Note: the PDK is modified. The flow below ran on IHP SG13G2 with a modified .lib file, in which the cells' delays, pin capacitances and power were randomly rescaled. The results are therefore not those of the original IHP SG13G2. The other PDK files (.lef, .gds, wire RC) are unchanged.

<file path="config.mk">
export PLATFORM = ihp-sg13g2
export DESIGN_NAME = ball_engine
export DESIGN_NICKNAME = d
export VERILOG_FILES = /design/src/rtl/ball_engine.sv
export SDC_FILE = /design/constraint.sdc
export NUM_CORES = 1
export LEC_CHECK = 0
export BUFFER_PORTS_ARGS = -buffer_cell sg13g2_buf_1
export CAP_MARGIN = 20
export CORE_MARGIN = 20
export CORE_UTILIZATION = 60
export CTS_CLUSTER_DIAMETER = 120
export DETAILED_ROUTE_END_ITERATION = 8
export LIB_FILES = /design/modified/sg13g2_stdcell_typ_1p20V_25C.lib
export PLACE_DENSITY_LB_ADDON = 0.3
export REMOVE_ABC_BUFFERS = 1
export SYNTH_ARGS = -nofsm -noshare
export SYNTH_HDL_FRONTEND = slang
export SYNTH_SLANG_ARGS = --single-unit
</file>
<file path="constraint.sdc">
create_clock -name clk -period 2.9 [get_ports clk]
set_input_delay 0.29 -clock clk [delete_from_list [all_inputs] [get_ports clk]]
set_output_delay 0.29 -clock clk [all_outputs]
set_load 0.02 [all_outputs]
</file>
<file path="src/rtl/ball_engine.sv">
// Pong ball motion/collision engine; all motion advances on frame_tick.
// Optional build macro: BALL_SPEEDUP_EN (speed ramps on paddle hits).
module ball_engine #(
  parameter int H_SCREEN  = 640,
  parameter int V_SCREEN  = 480,
  parameter int BORDER    = 10,
  parameter int BALL_SIZE = 10,
  parameter int P_OFFSET  = 20,
  parameter int P_WIDTH   = 8,
  parameter int P_HIGH    = 96,
  parameter int SPEED     = 2
`ifdef BALL_SPEEDUP_EN
  ,
  parameter int MAX_SPEED = 6
`endif
) (
  input  logic       clk,
  input  logic       reset,
  input  logic       frame_tick,
  input  logic       serve,
  input  logic       serve_side,
  input  logic [9:0] p1_y,
  input  logic [9:0] p2_y,
  output logic [9:0] ball_x,
  output logic [9:0] ball_y,
  output logic       moving,
  output logic       left_hit,
  output logic       right_hit,
  output logic       paddle_hit,
  output logic [3:0] speed
);

  localparam logic [10:0] P1_X  = 11'(BORDER + P_OFFSET);
  localparam logic [10:0] P2_X  = 11'(H_SCREEN - BORDER - P_OFFSET - P_WIDTH);
  localparam logic [10:0] L_SRV = 11'(BORDER + P_OFFSET + P_WIDTH);
  localparam logic [10:0] R_SRV = 11'(H_SCREEN - BORDER - P_OFFSET
                                      - P_WIDTH - BALL_SIZE);
  localparam logic [10:0] Y_SRV = 11'((V_SCREEN - BALL_SIZE) / 2);
  localparam logic [10:0] Y_MIN = 11'(BORDER);
  localparam logic [10:0] Y_MAX = 11'(V_SCREEN - BORDER - BALL_SIZE);
  localparam logic [10:0] X_RW  = 11'(H_SCREEN - BORDER - BALL_SIZE);
  localparam logic [10:0] BS    = 11'(BALL_SIZE);
  localparam logic [10:0] PW    = 11'(P_WIDTH);
  localparam logic [10:0] PH    = 11'(P_HIGH);

  typedef enum logic [1:0] {
    IDLE   = 2'd0,
    MOVE   = 2'd1,
    SCORED = 2'd2
  } state_t;

  state_t      r_state, w_state_nxt;
  logic [9:0]  r_x, r_y, w_x_nxt, w_y_nxt;
  logic        r_dx, r_dy, w_dx_nxt, w_dy_nxt;
  logic        r_lhit, r_rhit, r_phit;
  logic        w_lhit, w_rhit, w_phit, w_srv, w_score;
  logic [3:0]  r_speed;
  logic [10:0] w_x, w_y, w_p1, w_p2, w_spd;
  logic        w_ov1, w_ov2;

  assign w_x   = {1'b0, r_x};
  assign w_y   = {1'b0, r_y};
  assign w_p1  = {1'b0, p1_y};
  assign w_p2  = {1'b0, p2_y};
  assign w_spd = {7'd0, r_speed};
  assign w_ov1 = (w_y + BS > w_p1) && (w_y < w_p1 + PH);
  assign w_ov2 = (w_y + BS > w_p2) && (w_y < w_p2 + PH);

  // State register
  always_ff @(posedge clk) begin
    if (reset) r_state <= IDLE;
    else       r_state <= w_state_nxt;
  end

  // Next state, next ball kinematics and event pulses
  always_comb begin
    w_state_nxt = r_state;
    w_x_nxt     = r_x;
    w_y_nxt     = r_y;
    w_dx_nxt    = r_dx;
    w_dy_nxt    = r_dy;
    w_lhit      = 1'b0;
    w_rhit      = 1'b0;
    w_phit      = 1'b0;
    w_srv       = 1'b0;
    w_score     = 1'b0;
    unique case (r_state)
      MOVE: begin
        if (frame_tick) begin
          if (!r_dx) begin
            if (w_x + BS >= P2_X && w_x < P2_X + PW && w_ov2) begin
              w_dx_nxt = 1'b1;
              w_x_nxt  = R_SRV[9:0];
              w_phit   = 1'b1;
            end else if (w_x >= X_RW - w_spd) begin
              w_rhit  = 1'b1;
              w_score = 1'b1;
            end else begin
              w_x_nxt = 10'(w_x + w_spd);
            end
          end else begin
            if (w_x <= L_SRV && w_x + BS > P1_X && w_ov1) begin
              w_dx_nxt = 1'b0;
              w_x_nxt  = L_SRV[9:0];
              w_phit   = 1'b1;
            end else if (w_x <= Y_MIN + w_spd) begin
              w_lhit  = 1'b1;
              w_score = 1'b1;
            end else begin
              w_x_nxt = 10'(w_x - w_spd);
            end
          end
          if (w_score) begin
            w_state_nxt = SCORED;
          end else if (!r_dy) begin
            if (w_y + w_spd >= Y_MAX) begin
              w_y_nxt  = Y_MAX[9:0];
              w_dy_nxt = 1'b1;
            end else begin
              w_y_nxt = 10'(w_y + w_spd);
            end
          end else begin
            if (w_y <= Y_MIN + w_spd) begin
              w_y_nxt  = Y_MIN[9:0];
              w_dy_nxt = 1'b0;
            end else begin
              w_y_nxt = 10'(w_y - w_spd);
            end
          end
        end
      end
      default: begin
        if (serve) begin
          w_state_nxt = MOVE;
          w_x_nxt     = serve_side ? R_SRV[9:0] : L_SRV[9:0];
          w_y_nxt     = Y_SRV[9:0];
          w_dx_nxt    = serve_side;
          w_dy_nxt    = 1'b0;
          w_srv       = 1'b1;
        end
      end
    endcase
  end

  // Ball position, direction and registered pulses
  always_ff @(posedge clk) begin
    if (reset) begin
      r_x    <= L_SRV[9:0];
      r_y    <= Y_SRV[9:0];
      r_dx   <= 1'b0;
      r_dy   <= 1'b0;
      r_lhit <= 1'b0;
      r_rhit <= 1'b0;
      r_phit <= 1'b0;
    end else begin
      r_x    <= w_x_nxt;
      r_y    <= w_y_nxt;
      r_dx   <= w_dx_nxt;
      r_dy   <= w_dy_nxt;
      r_lhit <= w_lhit;
      r_rhit <= w_rhit;
      r_phit <= w_phit;
    end
  end

  // Speed: serve value, optionally ramped by paddle hits
  always_ff @(posedge clk) begin
    if (reset || w_srv) begin
      r_speed <= 4'(SPEED);
`ifdef BALL_SPEEDUP_EN
    end else if (w_phit && r_speed < 4'(MAX_SPEED)) begin
      r_speed <= r_speed + 4'd1;
`endif
    end
  end

  assign ball_x     = r_x;
  assign ball_y     = r_y;
  assign moving     = (r_state == MOVE);
  assign left_hit   = r_lhit;
  assign right_hit  = r_rhit;
  assign paddle_hit = r_phit;
  assign speed      = r_speed;

endmodule

</file>
<file path="ihp-sg13g2_excerpts/config.mk">
# Some lines of ihp-sg13g2/config.mk
# A value set with ?= is a default, which the design's own settings replace.
export DONT_USE_CELLS += \
sg13g2_lgcp_1 \
sg13g2_sighold \
sg13g2_slgcp_1 \
sg13g2_dfrbp_2
export IO_PLACER_V ?= Metal2
export IO_PLACER_H ?= Metal3
export MIN_ROUTING_LAYER    ?= Metal2
export MAX_ROUTING_LAYER    ?= Metal5
</file>
<file path="ihp-sg13g2_excerpts/tech.lef">
# Some lines of ihp-sg13g2/lef/sg13g2_tech.lef
LAYER Metal2
  TYPE ROUTING ;
  DIRECTION VERTICAL ;
  PITCH 0.48 ;
  WIDTH 0.20 ;
END Metal2
LAYER Metal3
  TYPE ROUTING ;
  DIRECTION HORIZONTAL ;
  PITCH 0.42 ;
  WIDTH 0.20 ;
END Metal3
LAYER Metal4
  TYPE ROUTING ;
  DIRECTION VERTICAL ;
  PITCH 0.48 ;
  WIDTH 0.20 ;
END Metal4
LAYER Metal5
  TYPE ROUTING ;
  DIRECTION HORIZONTAL ;
  PITCH 0.42 ;
  WIDTH 0.20 ;
END Metal5
# Some lines of ihp-sg13g2/lef/sg13g2_stdcell.lef
SITE CoreSite
  CLASS CORE ;
  SIZE 0.48 BY 3.78 ;
END CoreSite
</file>
<file path="ihp-sg13g2_excerpts/setRC.tcl">
# Some lines of ihp-sg13g2/setRC.tcl
# Resistance in kohm and capacitance in pF, per um of wire. Final timing uses extracted values instead.
set_layer_rc -layer Metal2 -resistance 2.53519E-03 -capacitance 1.69121E-04
set_layer_rc -layer Metal3 -resistance 1.54329E-03 -capacitance 1.82832E-04
set_layer_rc -layer Metal4 -resistance 6.31424E-04 -capacitance 1.66454E-04
set_layer_rc -layer Metal5 -resistance 6.84051E-04 -capacitance 8.57431E-05
set_wire_rc -signal -resistance 2.07259E-03 -capacitance 1.73072E-04
set_wire_rc -clock -resistance 2.48603E-03 -capacitance 1.44812E-04
</file>
<file path="ihp-sg13g2_excerpts/modified/cells.lib">
/* Modified .lib (not the original IHP SG13G2 values) */
/* Excerpt of the modified library that the flow read. Cells: for some kinds of gate, the type with
   the most total area after synthesis of the first run. It also covers part of the worst setup path
   after layout of the first run. Some of that path's arcs have their delay table, with only the
   index points near the path's slews and loads. Where several tables fit an arc's edges, the
   slowest sets its delay; tables that set no delay on this path are left out. Further tables are
   examples, with their first few index points only. Everything else is left out. */
/* /design/modified/sg13g2_stdcell_typ_1p20V_25C.lib (modified) */
library (sg13g2_stdcell_typ_1p20V_25C) {
  delay_model : table_lookup;
  capacitive_load_unit (1,pf);
  leakage_power_unit : "1pW";
  time_unit : "1ns";
  voltage_unit : "1V";
  input_threshold_pct_fall : 50;
  input_threshold_pct_rise : 50;
  nom_voltage : 1.2;
  output_threshold_pct_fall : 50;
  output_threshold_pct_rise : 50;
  slew_lower_threshold_pct_fall : 20;
  slew_lower_threshold_pct_rise : 20;
  slew_upper_threshold_pct_fall : 80;
  slew_upper_threshold_pct_rise : 80;
  power_lut_template (POWER_7x7ds1) {
    variable_1 : input_transition_time;
    variable_2 : total_output_net_capacitance;
  }
  lu_table_template (TIMING_DELAY_7x7ds1) {
    variable_1 : input_net_transition;
    variable_2 : total_output_net_capacitance;
  }
  power_lut_template (passive_POWER_7x1ds1) {
    variable_1 : input_transition_time;
  }
  cell (sg13g2_a21o_1) {
    area : 12.7008;
    pin (X) {
      direction : "output";
      function : "((A1*A2)+B1)";
      timing () {
        related_pin : "A1";
        timing_sense : positive_unate;
        timing_type : combinational;
        when : "!B1";
        cell_rise (TIMING_DELAY_7x7ds1) {
          index_1 ("0.0966, 0.174, 0.3294");
          index_2 ("0.0234, 0.039");
          values ( \
            "0.245571, 0.303201", \
            "0.280348, 0.338022", \
            "0.331197, 0.389129" \
          );
        }
      }
    }
    pin (A1) {
      direction : "input";
      capacitance : 0.00233712;
      rise_capacitance : 0.00233058;
      fall_capacitance : 0.00234366;
    }
    pin (A2) {
      direction : "input";
      capacitance : 0.00241431;
      rise_capacitance : 0.0024522;
      fall_capacitance : 0.00237642;
    }
    pin (B1) {
      direction : "input";
      capacitance : 0.0022632;
      rise_capacitance : 0.00231853;
      fall_capacitance : 0.00220789;
    }
  }
  cell (sg13g2_a21oi_1) {
    area : 9.072;
    cell_leakage_power : 157.978;
    pin (Y) {
      direction : "output";
      function : "!((A1*A2)+B1)";
      internal_power () {
        related_pin : "B1";
        rise_power (POWER_7x7ds1) {
          index_1 ("0.0186, 0.0966");
          index_2 ("0.001, 0.0234");
          values ( \
            "0.00136696, 0.0016397", \
            "0.00133073, 0.00148801" \
          );
        }
      }
    }
    pin (A1) {
      direction : "input";
      capacitance : 0.00259197;
      rise_capacitance : 0.00256789;
      fall_capacitance : 0.00261605;
    }
    pin (A2) {
      direction : "input";
      capacitance : 0.00262256;
      rise_capacitance : 0.00266241;
      fall_capacitance : 0.00258272;
    }
    pin (B1) {
      direction : "input";
      capacitance : 0.00247533;
      rise_capacitance : 0.00253597;
      fall_capacitance : 0.0024147;
    }
  }
  cell (sg13g2_and2_1) {
    area : 9.072;
    cell_leakage_power : 173.389;
    pin (X) {
      direction : "output";
      function : "(A*B)";
      timing () {
        related_pin : "B";
        timing_sense : positive_unate;
        timing_type : combinational;
        cell_rise (TIMING_DELAY_7x7ds1) {
          index_1 ("0.174, 0.3294");
          index_2 ("0.001, 0.0234, 0.039");
          values ( \
            "0.147432, 0.232428, 0.284872", \
            "0.183917, 0.271942, 0.324292" \
          );
        }
      }
    }
    pin (A) {
      direction : "input";
      capacitance : 0.00172894;
      rise_capacitance : 0.00173017;
      fall_capacitance : 0.0017277;
    }
    pin (B) {
      direction : "input";
      capacitance : 0.00172456;
      rise_capacitance : 0.00176086;
      fall_capacitance : 0.00168826;
    }
  }
  cell (sg13g2_buf_1) {
    area : 7.2576;
    cell_leakage_power : 159.96;
    pin (X) {
      direction : "output";
      function : "A";
    }
    pin (A) {
      direction : "input";
      capacitance : 0.00212759;
      rise_capacitance : 0.00215517;
      fall_capacitance : 0.00210001;
    }
  }
  cell (sg13g2_buf_2) {
    area : 9.072;
    pin (X) {
      direction : "output";
      function : "A";
      timing () {
        related_pin : "A";
        timing_sense : positive_unate;
        timing_type : combinational;
        cell_fall (TIMING_DELAY_7x7ds1) {
          index_1 ("0.0966, 0.174");
          index_2 ("0.001, 0.0468");
          values ( \
            "0.119714, 0.196983", \
            "0.149054, 0.228666" \
          );
        }
      }
    }
    pin (A) {
      direction : "input";
      capacitance : 0.0024621;
      rise_capacitance : 0.00250322;
      fall_capacitance : 0.00242099;
    }
  }
  cell (sg13g2_dfrbpq_1) {
    area : 48.9888;
    cell_leakage_power : 1087.4;
    pin (Q) {
      direction : "output";
      function : "IQ";
    }
    pin (CLK) {
      direction : "input";
      capacitance : 0.00232653;
      rise_capacitance : 0.00249425;
      fall_capacitance : 0.00213085;
      internal_power () {
        rise_power (passive_POWER_7x1ds1) {
          index_1 ("0.0186, 0.0966, 0.174");
          values ( \
            "0.00927931, 0.00895482, 0.008977" \
          );
        }
      }
    }
    pin (D) {
      direction : "input";
      capacitance : 0.00119248;
      rise_capacitance : 0.00118401;
      fall_capacitance : 0.00120096;
    }
    pin (RESET_B) {
      direction : "input";
      capacitance : 0.00427279;
      rise_capacitance : 0.00428114;
      fall_capacitance : 0.00426584;
    }
    ff (IQ,IQN) {
      clear : "RESET_B'";
      clocked_on : "CLK";
      next_state : "D";
    }
  }
  cell (sg13g2_dfrbpq_2) {
    area : 50.8032;
    pin (Q) {
      direction : "output";
      function : "IQ";
      timing () {
        related_pin : "CLK";
        timing_sense : non_unate;
        timing_type : rising_edge;
        cell_rise (TIMING_DELAY_7x7ds1) {
          index_1 ("0.0186, 0.0966, 0.174");
          index_2 ("0.0468, 0.078");
          values ( \
            "0.313411, 0.370473", \
            "0.362588, 0.419607", \
            "0.396217, 0.453183" \
          );
        }
      }
    }
    pin (CLK) {
      direction : "input";
      capacitance : 0.00233441;
      rise_capacitance : 0.00250242;
      fall_capacitance : 0.0021384;
    }
    pin (D) {
      direction : "input";
      capacitance : 0.00119556;
      rise_capacitance : 0.0011872;
      fall_capacitance : 0.00120392;
    }
    pin (RESET_B) {
      direction : "input";
      capacitance : 0.0043098;
      rise_capacitance : 0.00431851;
      fall_capacitance : 0.00430256;
    }
    ff (IQ,IQN) {
      clear : "RESET_B'";
      clocked_on : "CLK";
      next_state : "D";
    }
  }
  cell (sg13g2_inv_1) {
    area : 5.4432;
    cell_leakage_power : 90.7246;
    pin (Y) {
      direction : "output";
      function : "!(A)";
      timing () {
        related_pin : "A";
        timing_sense : negative_unate;
        timing_type : combinational;
        cell_rise (TIMING_DELAY_7x7ds1) {
          index_1 ("0.0186, 0.0966");
          index_2 ("0.001, 0.0234, 0.039");
          values ( \
            "0.0361939, 0.149419, 0.225521", \
            "0.0701068, 0.224187, 0.303322" \
          );
        }
      }
    }
    pin (A) {
      direction : "input";
      capacitance : 0.00203589;
      rise_capacitance : 0.00207263;
      fall_capacitance : 0.00199915;
    }
  }
  cell (sg13g2_mux2_1) {
    area : 18.144;
    cell_leakage_power : 556.726;
    pin (X) {
      direction : "output";
      function : "(!S*A0)+(S*A1)";
      timing () {
        related_pin : "A0";
        timing_sense : positive_unate;
        timing_type : combinational;
        cell_rise (TIMING_DELAY_7x7ds1) {
          index_1 ("0.0186, 0.0966, 0.174");
          index_2 ("0.001, 0.0234");
          values ( \
            "0.0964255, 0.182619", \
            "0.13977, 0.226369", \
            "0.169266, 0.256955" \
          );
        }
      }
    }
    pin (A0) {
      direction : "input";
      capacitance : 0.00241908;
      rise_capacitance : 0.00245602;
      fall_capacitance : 0.00238213;
    }
    pin (A1) {
      direction : "input";
      capacitance : 0.00250961;
      rise_capacitance : 0.0025464;
      fall_capacitance : 0.00247282;
    }
    pin (S) {
      direction : "input";
      capacitance : 0.00439377;
      rise_capacitance : 0.00443403;
      fall_capacitance : 0.00435351;
    }
  }
  cell (sg13g2_nand2_1) {
    area : 7.2576;
    cell_leakage_power : 123.493;
    pin (Y) {
      direction : "output";
      function : "!(A*B)";
      timing () {
        related_pin : "A";
        timing_sense : negative_unate;
        timing_type : combinational;
        cell_rise (TIMING_DELAY_7x7ds1) {
          index_1 ("0.0186, 0.0966, 0.174");
          index_2 ("0.001, 0.0234");
          values ( \
            "0.0297606, 0.113787", \
            "0.0572543, 0.169662", \
            "0.0709749, 0.213933" \
          );
        }
      }
    }
    pin (A) {
      direction : "input";
      capacitance : 0.0026262;
      rise_capacitance : 0.00266415;
      fall_capacitance : 0.00258824;
    }
    pin (B) {
      direction : "input";
      capacitance : 0.00271009;
      rise_capacitance : 0.00281739;
      fall_capacitance : 0.00260278;
    }
  }
  cell (sg13g2_nor2_1) {
    area : 7.2576;
    cell_leakage_power : 86.2404;
    pin (Y) {
      direction : "output";
      function : "!(A+B)";
    }
    pin (A) {
      direction : "input";
      capacitance : 0.00304068;
      rise_capacitance : 0.00301218;
      fall_capacitance : 0.00306918;
    }
    pin (B) {
      direction : "input";
      capacitance : 0.00291906;
      rise_capacitance : 0.00299277;
      fall_capacitance : 0.00284534;
    }
  }
  cell (sg13g2_nor4_1) {
    area : 10.8864;
    pin (Y) {
      direction : "output";
      function : "!(A+B+C+D)";
      timing () {
        related_pin : "A";
        timing_sense : negative_unate;
        timing_type : combinational;
        cell_rise (TIMING_DELAY_7x7ds1) {
          index_1 ("0.0186, 0.0966");
          index_2 ("0.001, 0.0234, 0.039");
          values ( \
            "0.147155, 0.485905, 0.718782", \
            "0.179274, 0.519015, 0.752481" \
          );
        }
      }
    }
    pin (A) {
      direction : "input";
      capacitance : 0.00298675;
      rise_capacitance : 0.0029524;
      fall_capacitance : 0.00302109;
    }
    pin (B) {
      direction : "input";
      capacitance : 0.003003;
      rise_capacitance : 0.00299387;
      fall_capacitance : 0.00301212;
    }
    pin (C) {
      direction : "input";
      capacitance : 0.00297233;
      rise_capacitance : 0.00298617;
      fall_capacitance : 0.00295848;
    }
    pin (D) {
      direction : "input";
      capacitance : 0.00283259;
      rise_capacitance : 0.00292446;
      fall_capacitance : 0.00274073;
    }
  }
  cell (sg13g2_o21ai_1) {
    area : 9.072;
    cell_leakage_power : 227.952;
    pin (Y) {
      direction : "output";
      function : "!((A1+A2)*B1)";
      timing () {
        related_pin : "A1";
        timing_sense : negative_unate;
        timing_type : combinational;
        cell_fall (TIMING_DELAY_7x7ds1) {
          index_1 ("0.0966, 0.174, 0.3294, 0.6408");
          index_2 ("0.001, 0.0234, 0.039");
          values ( \
            "0.123729, 0.298378, 0.408532", \
            "0.151907, 0.348644, 0.46315", \
            "0.188384, 0.430188, 0.557617", \
            "0.23253, 0.555094, 0.709579" \
          );
        }
      }
      internal_power () {
        related_pin : "B1";
        rise_power (POWER_7x7ds1) {
          index_1 ("0.0186, 0.0966, 0.174");
          index_2 ("0.001, 0.0234, 0.039");
          values ( \
            "0.00122556, 0.00159721, 0.00159169", \
            "0.00111457, 0.0014264, 0.00145461", \
            "0.00122187, 0.00132172, 0.0014204" \
          );
        }
      }
    }
    pin (A1) {
      direction : "input";
      capacitance : 0.00269724;
      rise_capacitance : 0.00277134;
      fall_capacitance : 0.00262314;
    }
    pin (A2) {
      direction : "input";
      capacitance : 0.00267248;
      rise_capacitance : 0.00282203;
      fall_capacitance : 0.00252293;
    }
    pin (B1) {
      direction : "input";
      capacitance : 0.0025677;
      rise_capacitance : 0.0026397;
      fall_capacitance : 0.00249571;
    }
  }
  cell (sg13g2_or2_1) {
    area : 9.072;
    cell_leakage_power : 121.789;
    pin (X) {
      direction : "output";
      function : "(A+B)";
      timing () {
        related_pin : "B";
        timing_sense : positive_unate;
        timing_type : combinational;
        cell_fall (TIMING_DELAY_7x7ds1) {
          index_1 ("0.0186, 0.0966");
          index_2 ("0.001, 0.0234");
          values ( \
            "0.140207, 0.245796", \
            "0.192303, 0.299302" \
          );
        }
      }
    }
    pin (A) {
      direction : "input";
      capacitance : 0.0017775;
      rise_capacitance : 0.0017707;
      fall_capacitance : 0.0017843;
    }
    pin (B) {
      direction : "input";
      capacitance : 0.00165393;
      rise_capacitance : 0.00169125;
      fall_capacitance : 0.00161659;
    }
  }
  cell (sg13g2_tiehi) {
    area : 7.2576;
    cell_leakage_power : 113.81;
    pin (L_HI) {
      direction : "output";
      function : "1";
    }
  }
  cell (sg13g2_xnor2_1) {
    area : 14.5152;
    cell_leakage_power : 342.79;
    pin (Y) {
      direction : "output";
      function : "!(A^B)";
      timing () {
        related_pin : "A";
        timing_sense : non_unate;
        timing_type : combinational;
        cell_rise (TIMING_DELAY_7x7ds1) {
          index_1 ("0.0186, 0.0966, 0.174");
          index_2 ("0.001, 0.0234");
          values ( \
            "0.0756106, 0.259117", \
            "0.113894, 0.30383", \
            "0.137676, 0.34245" \
          );
        }
      }
    }
    pin (A) {
      direction : "input";
      capacitance : 0.00393525;
      rise_capacitance : 0.00395849;
      fall_capacitance : 0.00391202;
    }
    pin (B) {
      direction : "input";
      capacitance : 0.00356182;
      rise_capacitance : 0.00357673;
      fall_capacitance : 0.00354691;
    }
  }
}
</file>
Results with the modified .lib:
Cells and area after synthesis of the first run, for the excerpt's cell types
cells by type
  cell type                      count  total area (µm²)
  dfrbpq_1                       26     1273.7
  o21ai_1                        56     508.0
  a21oi_1                        53     480.8
  nor2_1                         59     428.2
  nand2_1                        43     312.1
  buf_1                          35     254.0
  a21o_1                         15     190.5
  xnor2_1                        12     174.2
  and2_1                         16     145.2
  inv_1                          24     130.6
  or2_1                          10     90.7
  buf_2                          8      72.6
  mux2_1                         3      54.4
  nor4_1                         4      43.5
  tiehi                          1      7.3
  types not in the excerpt (24)  143    1630.7
  total                          508    5796.5

Cell delays on the worst setup path of the routed design of the first run
Extracted parasitics: loads include the wires, and delays are computed at the effective capacitance, not at the whole load.

start of the path
  path type = register to register
  clock arrival at the launching flip-flop = 0.2511 ns

arc by arc
  cell type  arc       transitions   wire delay to the input (ns)  input transition (ns)  fanout  load capacitance (pF)  arc delay (ns)
  dfrbpq_2   CLK -> Q  rise -> rise  0.0000                        0.0640                 5       0.0482                 0.3444
  a21o_1     A1 -> X   rise -> rise  0.0002                        0.1374                 7       0.0295                 0.2859
  buf_1      A -> X    rise -> rise  0.0008                        0.1684                 3       0.0107                 0.1616
  a21oi_1    A1 -> Y   rise -> fall  0.0000                        0.0686                 1       0.0042                 0.0954
  nor4_1     A -> Y    fall -> rise  0.0000                        0.0681                 2       0.0096                 0.2982
  and2_1     B -> X    rise -> rise  0.0001                        0.2852                 1       0.0042                 0.1858
  o21ai_1    B1 -> Y   rise -> fall  0.0000                        0.0454                 1       0.0032                 0.0804
  o21ai_1    A2 -> Y   fall -> rise  0.0000                        0.0868                 2       0.0128                 0.2878
  o21ai_1    A1 -> Y   rise -> fall  0.0003                        0.2711                 2       0.0088                 0.2532
  buf_2      A -> X    fall -> fall  0.0001                        0.1686                 5       0.0221                 0.1836
  or2_1      B -> X    fall -> fall  0.0001                        0.0609                 2       0.0095                 0.2086
  a221oi_1   B1 -> Y   fall -> rise  0.0001                        0.0776                 1       0.0046                 0.1937

end of the path
  data arrival time = 2.8315 ns
  required time = 2.9360 ns
  setup slack = 0.1046 ns

Results with the modified .lib:
==> impl_metrics.prom, run 1 <==
# TYPE chip_impl_metric gauge
chip_impl_metric{name="register_to_register_path_setup_slack",unit="ns"} 0.10
chip_impl_metric{name="use_metal3",unit=""} 0.1495
chip_impl_metric{name="placedInstanceArea",unit="um^2"} 6200
chip_impl_metric{name="grt_pass1_wl",unit="um"} 22000
chip_impl_info{name="global_route.peak_usage_layer",value="Metal2"} 1
chip_impl_metric{name="post_synthesis_average_cell_area",unit="um^2"} 11.41
chip_impl_metric{name="fanout_violations",unit=""} 0
chip_impl_metric{name="clk_pin_slew",unit="ns"} 0.06
chip_impl_metric{name="drc_violation_count_after_routing",unit=""} 0
chip_impl_info{name="critical_path.startpoint_type",value="flip-flop"} 1
chip_impl_metric{name="rr_worst_depth",unit=""} 11
chip_impl_info{name="post_synth_top_flop",value="sg13g2_dfrbpq_1"} 1
chip_impl_info{name="critPathMostFrequentCell",value="sg13g2_o21ai_1"} 1
chip_impl_metric{name="aggregate_global_route_resource_usage",unit=""} 0.09732
chip_impl_metric{name="achievable-frequency",unit="GHz"} 0.3577
chip_impl_metric{name="finalClockSkew",unit="ns"} 0.009035
chip_impl_metric{name="globalplace.congestion",unit=""} 0.5013
chip_impl_metric{name="hold_ws",unit="ns"} 0.3656
chip_impl_metric{name="use_metal4",unit=""} 0.003882
chip_impl_metric{name="die_area",unit="um^2"} 19130
chip_impl_metric{name="netlist.area_leader.share",unit=""} 0.2197
chip_impl_metric{name="crit_path_max_incr_delay",unit="ns"} 0.34
chip_impl_metric{name="route.detailed.wl_per_inst",unit="um"} 23.60
chip_impl_metric{name="final_hold_viol_count",unit=""} 0
chip_impl_metric{name="via_count",unit=""} 3924
chip_impl_metric{name="port_buffers",unit=""} 47
chip_impl_info{name="cts-root-buf",value="sg13g2_buf_4"} 1
chip_impl_info{name="outcome",value="complete, no violations"} 1
chip_impl_metric{name="die-width",unit="um"} 138.3
chip_impl_info{name="timing.critical_path.cells",value="a21o_1 > buf_1 > a21oi_1 > nor4_1 > and2_1 > o21ai_1 > o21ai_1 > o21ai_1 > buf_2 > or2_1 > a221oi_1"} 1
chip_impl_info{name="regToRegStartpoint",value="ball_y[1]$_SDFFE_PP1P_"} 1
chip_impl_metric{name="h_tree_lvl_count",unit=""} 2
chip_impl_metric{name="initial_core_util",unit=""} 0.6265
chip_impl_info{name="timing.rr.end",value="ball_x[1]$_SDFFE_PP1P_"} 1
chip_impl_info{name="yosys-top-cells-count",value="sg13g2_nor2_1 (59), sg13g2_o21ai_1 (56), sg13g2_a21oi_1 (53)"} 1
chip_impl_metric{name="synth_sequential_area_ratio",unit=""} 0.2197
chip_impl_info{name="worst_setup_path_category",value="reg -> reg"} 1
chip_impl_metric{name="ys_seq_elements",unit=""} 26
chip_impl_info{name="timing.hold.worst_endpoint",value="r_state[1]$_SDFFE_PP0P_"} 1
chip_impl_metric{name="n_tap_cell",unit=""} 0
chip_impl_metric{name="number_of_distinct_library_cell_variants_in_the_gate_level_netlist_after_synthesis",unit=""} 39
chip_impl_metric{name="post_cts_hold_buffer_count",unit=""} 0
chip_impl_metric{name="static-leakage-power",unit="nW"} 364.6
chip_impl_metric{name="number_of_warnings_printed_during_yosys_synthesis",unit=""} 1
chip_impl_metric{name="die_height",unit="um"} 138.3
chip_impl_metric{name="violation_count_after_the_first_detailed_routing_iteration",unit=""} 389
chip_impl_metric{name="num-nets-final",unit=""} 616
chip_impl_info{name="ys_top_cells_by_area",value="sg13g2_dfrbpq_1 (22%), sg13g2_o21ai_1 (8.8%), sg13g2_a21oi_1 (8.3%)"} 1
chip_impl_metric{name="clock_path_buffers",unit=""} 2
chip_impl_metric{name="hold_path_depth",unit=""} 3
chip_impl_metric{name="insertion_delay_to_the_later_sink_of_the_worst_skew_pair",unit="ns"} 0.25
chip_impl_metric{name="boundaryPins",unit=""} 53
chip_impl_metric{name="rows",unit=""} 25
chip_impl_info{name="synthMostInstantiatedCell",value="sg13g2_nor2_1"} 1
chip_impl_metric{name="layout-area-overhead-vs-synth",unit="%"} 9.390
chip_impl_metric{name="drt_pre_antenna_iters",unit=""} 5
chip_impl_metric{name="via_count_of_the_first_global_routing_pass",unit=""} 3629
chip_impl_info{name="tritoncts",value="done"} 1
chip_impl_metric{name="drv.max_cap_violation_count",unit=""} 0
chip_impl_metric{name="metal2_usage",unit=""} 0.2489
chip_impl_metric{name="syn-cell-area",unit="um^2"} 5797
chip_impl_metric{name="viasPerCell",unit=""} 6.640
chip_impl_metric{name="cts_buffers",unit=""} 5
chip_impl_metric{name="max_slew.worst_pin.slew",unit="ns"} 0.4993
chip_impl_info{name="worst_hold_path_type",value="in -> reg"} 1
chip_impl_metric{name="total_half_perimeter_wirelength_after_legalization_and_detailed_placement",unit="um"} 11250
chip_impl_info{name="hp-start",value="serve"} 1
chip_impl_metric{name="crit_arrival",unit="ns"} 2.83
chip_impl_metric{name="routed_wl",unit="um"} 13950
chip_impl_metric{name="cp.buffers_inverters",unit=""} 2
chip_impl_metric{name="share_of_cells_above_drive_strength_1",unit=""} 0.03553
chip_impl_metric{name="critical_path_peak_fanout",unit=""} 7
chip_impl_info{name="crit_path_top_delay_cell",value="sg13g2_dfrbpq_2"} 1
chip_impl_info{name="critPathTopFamily",value="compound AO/OA/AOI/OAI gates"} 1
chip_impl_info{name="endpoint_kind",value="flip-flop"} 1
chip_impl_metric{name="postSynthCellCount",unit=""} 508
chip_impl_metric{name="fin_area",unit="um^2"} 6341
chip_impl_metric{name="grt_start_max_net_pins",unit=""} 9
chip_impl_metric{name="drt.antenna.violating_nets",unit=""} 0
chip_impl_metric{name="timing.final.crit_period",unit="ns"} 2.795
chip_impl_metric{name="placeableCoreArea",unit="um^2"} 9253
chip_impl_metric{name="irDropWorstVdd",unit="V"} 0.002409
chip_impl_metric{name="power_density",unit="nW/um^2"} 115.3
chip_impl_metric{name="antenna_found_initial",unit=""} 0
chip_impl_metric{name="period_share",unit=""} 0.9639
chip_impl_metric{name="cts_num_sinks",unit=""} 26
chip_impl_metric{name="antenna_cells",unit=""} 0
chip_impl_metric{name="relSlewSlack",unit=""} 0.8009
chip_impl_info{name="synthDominantAreaCellType",value="sg13g2_dfrbpq_1"} 1
chip_impl_info{name="worst_setup_sp",value="ball_y[1]$_SDFFE_PP1P_"} 1
chip_impl_metric{name="maxSlewViolCount",unit=""} 0
chip_impl_metric{name="report.final.setup_viol",unit=""} 0
chip_impl_metric{name="critPathRequiredTime",unit="ns"} 2.94
chip_impl_metric{name="grt-ovfl-total",unit=""} 0
## layer usage
layer | wire length [um] | up-vias
Metal3 | 6088 | 239
Metal5 | 2 | -
Metal2 | 6792 | 1785
Metal4 | 1066 | 2
Metal1 | - | 1898
## how the worst max path moves through the flow
stage                                   endpoint  slack [ns]  depth (start not counted)
final                     ball_x[1]$_SDFFE_PP1P_        0.10                         11
after global routing      ball_x[1]$_SDFFE_PP1P_       -0.03                         11
after CTS                      r_dx$_SDFFE_PP0P_        0.01                         11
after detailed placement       r_dx$_SDFFE_PP0P_        0.03                         11
after global placement         r_dx$_SDFFE_PP0P_        0.18                         11
after floorplan           ball_x[1]$_SDFFE_PP1P_        0.35                         10
## power breakdown
| group | switching, mW | internal, mW |
|---|---|---|
| combinational | 0.134 | 0.0535 |
| clock | 0.0790 | 0.0407 |
| sequential | 0.0144 | 0.409 |
## tightest hold or removal path, delay by kind of cell
| family | cells | cell delay (ns) |
|---|---|---|
| AND/OR/NAND/NOR | 1 | 0.11 |
| buffers and inverters | 1 | 0.10 |
| AO/OA/AOI/OAI | 1 | 0.08 |
## stage by stage
stage	instances	setup TNS [ns]	setup WS (ns)	power, mW	util
detailed placement	578	0	0.02508	0.6085	0.6700
floorplan	491	0	0.3455	0.5410	-
finish	591	0	0.1046	0.7311	0.6853
CTS	585	0	0.01247	0.7248	0.6798
global route	591	-0.06656	-0.03247	0.7681	0.6853
global placement	578	0	0.1758	0.6010	0.6700
## sequential cells by signal, summed over array words and instances (netlist names)
name,cells
ball_x,9
ball_y,10
left_hit,1
paddle_hit,1
r_dx,1
r_dy,1
r_state,2
right_hit,1
## final cells by class
cell class              instances  area, um^2
clock buffers                   7       90.72
repair buffers                 93       680.4
tie cells                      31       225.0
flip-flops and latches         26        1277
multi-input cells             406        3870
inverters                      28       197.8
fillers                       522        2912
## cell families (layout without fill, tap and decap cells)
group                     after synthesis  count (layout)  synth area share
and+or+nand+nor                       231             231            0.3428
AOI/OAI and AO/OA                     154             154            0.2704
buffers and inverters                  74             128            0.1102
DFF                                    26              26            0.2197
xor gates and xnor gates               18              18           0.04507
muxes                                   3               3          0.009390
other                                   2              31          0.002504
## placed cells by master, fill, tap and decap left out, drive strengths merged, types with 6 or more instances in the layout
master	count
dfrbpq	26
nand2b	23
xor2	6
or2	10
inv	28
tiehi	27
nor3	29
a22oi	13
nor2	59
a21oi	54
nand3	22
a21o	16
nand2	44
buf	100
o21ai	56
xnor2	12
a221oi	15
and2	16
nor2b	9
## repair_timing
action	4_1_cts	5_1_grt
pin swaps	1	4
resized for setup	0	2
setup buffers	0	6
gates cloned	0	0
endpoints found under the setup margin	1	6
Power figures use the tool's default switching activity.
==> inputs of run 2 (changes only) <==
==> constraint.sdc (replaced) <==
create_clock -name clk -period 2.9 [get_ports clk]
set_input_delay 0.145 -clock clk [delete_from_list [all_inputs] [get_ports clk]]
set_output_delay 0.145 -clock clk [all_outputs]
set_load 0.02 [all_outputs]
Results with the modified .lib:
==> run 2 against run 1 <==
Effect of this change: sequential share of layout area decreased by 0.051 points; critical path type unchanged; setup slack improved by 0.039 ns; die area is the same; cell count down 0.51%; highest routed layer unchanged; sequential cell count unchanged; register-to-register slack improved by 0.04 ns; clock-buffer cell count unchanged; maximum frequency up 1.4%; final area hardly changed; first-iteration DRC count down 6.2%; critical path depth grew 2; total power is 0.74% lower.
==> impl_metrics.prom, run 2 (synthesis results as in run 1) <==
# TYPE chip_impl_metric gauge
chip_impl_metric{name="layout.cells.non_filler",unit=""} 588
chip_impl_metric{name="fin_setup_tns",unit="ns"} 0
chip_impl_metric{name="cts_buffers",unit=""} 5
chip_impl_metric{name="max_slew.worst_pin.slew",unit="ns"} 0.4784
chip_impl_metric{name="power_density",unit="nW/um^2"} 114.5
chip_impl_metric{name="final_core_utilization",unit=""} 0.6851
chip_impl_metric{name="via_count_of_the_first_global_routing_pass",unit=""} 3563
chip_impl_metric{name="metal2_usage",unit=""} 0.2312
chip_impl_metric{name="cts_num_sinks",unit=""} 26
chip_impl_info{name="tritoncts",value="done"} 1
chip_impl_info{name="critical_path.startpoint_type",value="flip-flop"} 1
chip_impl_metric{name="rows",unit=""} 25
chip_impl_metric{name="route.detailed.wl_per_inst",unit="um"} 22.26
chip_impl_metric{name="drt_pre_antenna_iters",unit=""} 4
chip_impl_metric{name="clock_path_buffers",unit=""} 2
chip_impl_metric{name="critPathRequiredTime",unit="ns"} 3.00
chip_impl_metric{name="n_tap_cell",unit=""} 0
chip_impl_metric{name="drt.antenna.violating_nets",unit=""} 0
chip_impl_metric{name="relSlewSlack",unit=""} 0.8092
chip_impl_metric{name="aggregate_global_route_resource_usage",unit=""} 0.09184
chip_impl_metric{name="grt-ovfl-total",unit=""} 0
chip_impl_metric{name="metal4WireLength",unit="um"} 741
chip_impl_metric{name="globalplace.congestion",unit=""} 0.5083
chip_impl_metric{name="clk_pin_slew",unit="ns"} 0.06
chip_impl_metric{name="boundaryPins",unit=""} 53
chip_impl_metric{name="achievable-frequency",unit="GHz"} 0.3628
chip_impl_info{name="global_route.peak_usage_layer",value="Metal2"} 1
chip_impl_metric{name="finalClockSkew",unit="ns"} 0.009864
chip_impl_metric{name="viasPerCell",unit=""} 6.364
chip_impl_metric{name="timing.final.crit_period",unit="ns"} 2.756
chip_impl_metric{name="placed_cells_incl_taps",unit=""} 576
chip_impl_metric{name="period_share",unit=""} 0.9504
chip_impl_metric{name="use_metal4",unit=""} 0.003154
chip_impl_metric{name="violation_count_after_the_first_detailed_routing_iteration",unit=""} 365
chip_impl_metric{name="post_cts_hold_buffer_count",unit=""} 0
chip_impl_metric{name="share_of_cells_above_drive_strength_1",unit=""} 0.03741
chip_impl_metric{name="setup_slack",unit="ns"} 0.1437
chip_impl_metric{name="static-leakage-power",unit="nW"} 365.7
chip_impl_metric{name="maxSlewViolCount",unit=""} 0
chip_impl_metric{name="insertion_delay_to_the_later_sink_of_the_worst_skew_pair",unit="ns"} 0.25
chip_impl_metric{name="die-width",unit="um"} 138.3
chip_impl_info{name="worst_setup_path_category",value="reg -> reg"} 1
chip_impl_metric{name="drc_violation_count_after_routing",unit=""} 0
chip_impl_metric{name="crit_arrival",unit="ns"} 2.86
chip_impl_metric{name="preCtsSetupSlack",unit="ns"} 0.06273
chip_impl_metric{name="fanout_violations",unit=""} 0
chip_impl_metric{name="via_count",unit=""} 3742
chip_impl_metric{name="drv.max_cap_violation_count",unit=""} 0
chip_impl_metric{name="antenna_found_initial",unit=""} 0
chip_impl_metric{name="critical_path_peak_fanout",unit=""} 7
chip_impl_metric{name="number_of_flip_flops_in_the_largest_register",unit=""} 10
chip_impl_metric{name="report.final.setup_viol",unit=""} 0
chip_impl_metric{name="design_power_total",unit="mW"} 0.7257
chip_impl_metric{name="hold_ws",unit="ns"} 0.1858
chip_impl_info{name="endpoint_kind",value="flip-flop"} 1
chip_impl_metric{name="irDropWorstVdd",unit="V"} 0.001281
chip_impl_metric{name="metal2Wirelength",unit="um"} 6540
chip_impl_metric{name="die_height",unit="um"} 138.3
chip_impl_metric{name="grt_start_max_net_pins",unit=""} 9
chip_impl_metric{name="final_hold_viol_count",unit=""} 0
chip_impl_info{name="outcome",value="complete, no violations"} 1
chip_impl_metric{name="die_area",unit="um^2"} 19130
chip_impl_metric{name="placeableCoreArea",unit="um^2"} 9253
chip_impl_metric{name="num-nets-final",unit=""} 613
chip_impl_metric{name="use_metal3",unit=""} 0.1442
chip_impl_metric{name="fin_area",unit="um^2"} 6340
chip_impl_info{name="leading_cell_types_in_the_layout_fill_and_taps_excluded",value="sg13g2_buf_1 (85), sg13g2_nor2_1 (59), sg13g2_o21ai_1 (56)"} 1
chip_impl_info{name="worst_hold_path_type",value="in -> reg"} 1
chip_impl_metric{name="layout-area-overhead-vs-synth",unit="%"} 9.358
chip_impl_metric{name="initial_core_util",unit=""} 0.6265
chip_impl_metric{name="routed_wl",unit="um"} 13090
chip_impl_metric{name="total_half_perimeter_wirelength_after_legalization_and_detailed_placement",unit="um"} 10630
chip_impl_info{name="cts-root-buf",value="sg13g2_buf_4"} 1
chip_impl_metric{name="fill_cells",unit=""} 523
chip_impl_metric{name="antenna_cells",unit=""} 0
chip_impl_metric{name="routed-wl-metal3",unit="um"} 5793
chip_impl_metric{name="h_tree_lvl_count",unit=""} 2
chip_impl_info{name="mostFrequentLayoutCell",value="sg13g2_buf_1"} 1
chip_impl_metric{name="placedInstanceArea",unit="um^2"} 6202
chip_impl_metric{name="register_to_register_path_setup_slack",unit="ns"} 0.14
chip_impl_metric{name="grt_pass1_wl",unit="um"} 20920
chip_impl_metric{name="port_buffers",unit=""} 47
run 2: final timing paths:
kind,start,end,cells after the start
worst max register to register,ball_y[2]$_SDFFE_PP0P_,paddle_hit$_SDFF_PP0_,13
worst min register to register,r_state[0]$_SDFFE_PP0P_,r_state[0]$_SDFFE_PP0P_,2
worst min-delay path,reset,ball_x[7]$_SDFFE_PP0P_,2
worst max-delay path,ball_y[2]$_SDFFE_PP0P_,paddle_hit$_SDFF_PP0_,13
run 2: what timing repair did:
action                                  4_1_cts  5_1_grt
resized for setup                             0        2
endpoints found under the setup margin        0        6
setup buffers                                 0        5
run 2: cell type report:
type	instances	area, um^2	area share
Sequential cell	26	1274	0.2009
Tie cell	31	225.0	0.03549
Timing Repair Buffer	90	676.8	0.1068
Clock buffer	7	90.72	0.01431
Multi-Input combinational cell	406	3876	0.6113
Inverter	28	197.8	0.03120
run 2: per-layer routing:
metal,vias up,part of all wire
Metal4,2,0.057
Metal1,1896,-
Metal2,1684,0.50
Metal5,-,0.00092
Metal3,160,0.44
run 2: power by group:
part | internal (mW) | switching [mW] | total (mW)
Clock | 0.0406 | 0.0761 | 0.117
Combinational | 0.0540 | 0.135 | 0.189
Sequential | 0.409 | 0.0107 | 0.419
run 2: critical path, stage by stage, from the launching register on:
cell             delay [ns]
sg13g2_dfrbpq_1        0.32
sg13g2_buf_2           0.17
sg13g2_a21o_1          0.23
sg13g2_buf_1           0.16
sg13g2_a21oi_1         0.10
sg13g2_nor4_1          0.25
sg13g2_and2_1          0.17
sg13g2_o21ai_1         0.08
sg13g2_o21ai_1         0.28
sg13g2_o21ai_1         0.17
sg13g2_buf_2           0.16
sg13g2_or2_1           0.23
sg13g2_o21ai_1         0.13
sg13g2_and2_1          0.16
